## src/rtl/id_ex_stage.sv

```systemverilog
// Decode-to-execute pipeline register with a single-entry valid/ready handshake.
// Writeback data is forwarded into operands at capture and also while an entry is stalled.
module id_ex_stage #(
    parameter int unsigned DATA_WIDTH = 32,
    parameter int unsigned REG_ADDR_W = 5
) (
    input  logic                  clk,
    input  logic                  rst_n,
    input  logic                  flush,
    input  logic                  id_valid,
    output logic                  id_ready,
    input  logic [REG_ADDR_W-1:0] id_rs1,
    input  logic [REG_ADDR_W-1:0] id_rs2,
    input  logic [DATA_WIDTH-1:0] id_rs1_data,
    input  logic [DATA_WIDTH-1:0] id_rs2_data,
    input  logic [DATA_WIDTH-1:0] id_imm,
    input  logic                  id_ALUsrc,
    input  logic [2:0]            id_ALUctrl,
    input  logic [REG_ADDR_W-1:0] id_rd,
    input  logic                  id_RegWrite,
    input  logic                  wb_en,
    input  logic [REG_ADDR_W-1:0] wb_rd,
    input  logic [DATA_WIDTH-1:0] wb_data,
    output logic                  ex_valid,
    input  logic                  ex_ready,
    output logic [DATA_WIDTH-1:0] ex_in0,
    output logic [DATA_WIDTH-1:0] ex_in1,
    output logic [2:0]            ex_ALUctrl,
    output logic [DATA_WIDTH-1:0] ex_rs2_data,
    output logic [REG_ADDR_W-1:0] ex_rd,
    output logic                  ex_RegWrite
);

    logic                  valid_q;
    logic [REG_ADDR_W-1:0] rs1_q;
    logic [REG_ADDR_W-1:0] rs2_q;
    logic [DATA_WIDTH-1:0] rs1_val_q;
    logic [DATA_WIDTH-1:0] rs2_val_q;
    logic [DATA_WIDTH-1:0] imm_q;
    logic                  alusrc_q;
    logic [2:0]            aluctrl_q;
    logic [REG_ADDR_W-1:0] rd_q;
    logic                  regwrite_q;

    logic                  accept;
    logic                  hold;
    logic                  wb_live;
    logic [DATA_WIDTH-1:0] rs1_fwd;
    logic [DATA_WIDTH-1:0] rs2_fwd;

    always_comb begin
        id_ready = !valid_q || ex_ready;
        accept   = id_valid && id_ready && !flush;
        hold     = valid_q && !ex_ready && !flush;
        wb_live  = wb_en && (wb_rd != '0);
        rs1_fwd  = (wb_live && (wb_rd == id_rs1)) ? wb_data : id_rs1_data;
        rs2_fwd  = (wb_live && (wb_rd == id_rs2)) ? wb_data : id_rs2_data;
    end

    always_ff @(posedge clk) begin
        if (!rst_n) begin
            valid_q    <= 1'b0;
            rs1_q      <= '0;
            rs2_q      <= '0;
            rs1_val_q  <= '0;
            rs2_val_q  <= '0;
            imm_q      <= '0;
            alusrc_q   <= 1'b0;
            aluctrl_q  <= '0;
            rd_q       <= '0;
            regwrite_q <= 1'b0;
        end else if (flush) begin
            valid_q <= 1'b0;
        end else if (accept) begin
            valid_q    <= 1'b1;
            rs1_q      <= id_rs1;
            rs2_q      <= id_rs2;
            rs1_val_q  <= rs1_fwd;
            rs2_val_q  <= rs2_fwd;
            imm_q      <= id_imm;
            alusrc_q   <= id_ALUsrc;
            aluctrl_q  <= id_ALUctrl;
            rd_q       <= id_rd;
            regwrite_q <= id_RegWrite;
        end else if (hold) begin
            // Stalled entry keeps its source indices so late writebacks still land.
            if (wb_live && (wb_rd == rs1_q)) rs1_val_q <= wb_data;
            if (wb_live && (wb_rd == rs2_q)) rs2_val_q <= wb_data;
        end else if (ex_ready) begin
            valid_q <= 1'b0;
        end
    end

    always_comb begin
        ex_valid    = valid_q;
        ex_in0      = rs1_val_q;
        ex_in1      = alusrc_q ? imm_q : rs2_val_q;
        ex_ALUctrl  = aluctrl_q;
        ex_rs2_data = rs2_val_q;
        ex_rd       = rd_q;
        ex_RegWrite = regwrite_q && valid_q;
    end

endmodule

```

## config.mk

```make
export PLATFORM = ihp-sg13g2
export DESIGN_NAME = id_ex_stage
export DESIGN_NICKNAME = d
export VERILOG_FILES = /design/src/rtl/id_ex_stage.sv
export SDC_FILE = /design/constraint.sdc
export NUM_CORES = 1
export LEC_CHECK = 0
export ABC_AREA = 1
export BUFFER_PORTS_ARGS = -buffer_cell sg13g2_buf_2
export CAP_MARGIN = 20
export CORE_MARGIN = 25
export CORE_UTILIZATION = 48
export DETAILED_ROUTE_END_ITERATION = 6
export GPL_TIMING_DRIVEN = 1
export HOLD_SLACK_MARGIN = 0.03
export PLACE_DENSITY = 0.83
export SLEW_MARGIN = 10
export SYNTH_ARGS = -nofsm -noshare
export SYNTH_HDL_FRONTEND = slang
export SYNTH_SLANG_ARGS = --single-unit
```

## constraint.sdc

```tcl
create_clock -name clk -period 1.2 [get_ports clk]
set_input_delay 0.3 -clock clk [delete_from_list [all_inputs] [get_ports clk]]
set_output_delay 0.3 -clock clk [all_outputs]
set_load 0.01 [all_outputs]
```

==> metrics.csv <==
metric,value,unit
holdWs,0.131,ns
crit_arrival,1.10,ns
ant_nets,0,
drv_fanout,1,
dr.pass1.iters,5,
cts.root.buffer_cell,buf_8,
synthSimpleGateAreaFrac,35.1,%
ys_top_cells_by_area,"dfrbpq_1 (42%), nand2_1 (9.9%), nand2_2 (7.9%)",
yosysMostFrequentCell,nand2_1,
wl_per_cell,28.0,µm
worst_pin_slew,0.218,ns
finalCritPeriodShare,117,%
place.port_buffers,265,
ys.flop_type,dfrbpq_1,
yosysSeqAreaShare,41.6,%
fmax,712,MHz
n_tap_cell,0,
grt_antenna_before_repair,0,
final.setup.tns,-4.44,ns
hold_viol,0,
syn2layout_area_growth,50.5,%
relSlewSlack,91.3,%
worstPathRequired,0.90,ns
avgSynthCellArea,14.4,µm²
hpwl,32000,µm
fp.dieH,219,µm
clock_path_buffers,3,
start_kind,flop,
initial_core_util,49.1,%
outcome,"complete, but fails checks",
cts_tree,built,
io_pins,266,
clkTransAtPathRegs,0.02,ns
peakVddDrop,24.6,mV
gp_congestion,0.578,
clkLatencyLatePin,0.37,ns
slew_violations,0,
core,0.0280,mm²
grt_pass1_wl,58000,µm
grt_max_degree,17,
synth_commonest_cells,"nand2_1 (188), dfrbpq_1 (117), nand2_2 (100), inv_1 (94), nor2_2 (85)",
failed_checks,"fanout limit, setup timing",
yosys_register_bits,117,
num_rows,44,
grt_overflow,0,
skew,0.00793,ns
drc,0,
layout_min_cycle_time,1.40,ns
synth.cell_area,0.0138,mm²
synth_comb_area_leader,simple AND/OR/NAND/NOR gates,
netlist-cell-type-count,24,
cts_max_level,5,
hold_class,input port to flop,
hold_depth,3,
fin_nets,1648,
vias,7906,
maxCapViolCount,0,
end_kind,primary output,
track_usage,10.9,%
synth_xor_area_share,2.00,%
synth_compound_area_share,9.28,%
die-area,0.0481,mm²
holdBufCountCts,0,
p_leak,0.664,µW
synth_top_area_share,41.6,%
crit_type,flop to primary output,
rr_worst_depth,12,
die_x,219,µm
cp_max_fo,4,
muxShareOfSynthArea,0,%
viasPerCell,5.28,
wl,41900,µm
ys_warn_count,1,
synth_top_cell_by_area,dfrbpq_1,
first_global_vias,7939,
syn_inst,957,
setup_ws,-0.204,ns
cts_made_buffers,49,
antenna_cells,0,
clkSinkCount,117,
final_layout_size_suffix_gt1_share,49.7,%
setup_viol,34,
drtIter0Drc,377,
rsz0062_at_grt,true,
powerDensity,644,mW/mm²
metal layers:
metal   vias up  wire (µm)  track usage [%]
Metal1     4002          -                -
Metal3      310      17600             17.1
Metal2     3592      21800             27.0
Metal5        -          2                0
Metal4        2       2430            0.741
logic make-up (layout without fill, tap and decap cells):
kind of cell           after synthesis  count (layout)
flip-flops                         117             117
XOR/XNOR                            19              19
other                                1             117
AND/OR/NAND/NOR                    516             516
buffers and inverters              165             590
AO/OA/AOI/OAI                      139             139
report_power, final:
group / switching (µW) / internal [µW]
Combinational: 1000 / 1000
Sequential: 101 / 5610
Clock: 1640 / 3970
Total: 2740 / 10600
path summary, 6_finish.rpt:
check / start / to / slack [ns]
max: alusrc_q / ex_in1[4] / -0.20
min: id_rd[3] / ex_rd[3] / 0.13
max reg2reg: ex_valid / ex_in0[30] / 0
min reg2reg: ex_rd[3] / ex_rd[3] / 0.29
area by class of cell:
type                       instances  area, µm²
fill                            1227       7300
multi-input combinational        674       6690
sequential                       117       5740
timing repair buffer             431       5300
clock buffer                      49       1500
tie                              117        849
inverter                          99        582
clock inverter                    11       59.9
timing repair:
action | in CTS | in global routing
cloned | 0 | 0
pin swaps | 15 | 47
setup buffers | 6 | 10
setup endpoints to repair | 33 | 124
resized for setup | 43 | 115
layout by cell type (no fill, tap or decap):
cell / Yosys / layout
a21oi_1: 52 / 50
xnor2_1: 9 / 9
o21ai_1: 84 / 84
nor2b_2: 51 / 51
nor2_2: 85 / 89
nand2_1: 188 / 117
nor3_2: 0 / 2
buf_1: 25 / 61
buf_2: 10 / 283
nor2_1: 14 / 10
nand3_1: 38 / 38
a21oi_2: 3 / 5
buf_8: 17 / 85
nand2_2: 100 / 171
dfrbpq_1: 117 / 115
inv_2: 0 / 1
tiehi: 1 / 117
dfrbpq_2: 0 / 2
nor2b_1: 5 / 5
nand2b_1: 33 / 33
inv_1: 94 / 104
inv_8: 2 / 2
inv_4: 3 / 3
xor2_1: 10 / 10
buf_16: 6 / 34
buf_4: 8 / 17
metrics by stage:
step	cells	total power (µW)	cell area [µm²]	worst slack, ns	util [%]
after global placement	1422	7400	17800	-0.193	63.6
after floorplan	1073	6710	14700	-0.0480	-
after CTS	1490	13100	19800	-0.197	70.8
final	1498	13300	20700	-0.204	73.9
after global routing	1498	13700	20700	-0.278	73.9
after detailed placement	1424	7440	17800	-0.257	63.6
critical path, cell delays in order, from the launching register on:
cell	delay, ns
dfrbpq_2	0.22
buf_8	0.11
buf_16	0.08
buf_16	0.07
nand2_2	0.05
o21ai_1	0.07
buf_2	0.13
state kept, by name (all words and copies together) (netlist names), 3 cells and up:
signal,count
ex_in0,32
ex_rs2_data,32
imm_q,32
ex_rd,5
rs1_q,5
rs2_q,5
ex_ALUctrl,3
Power figures use the tool's default switching activity.
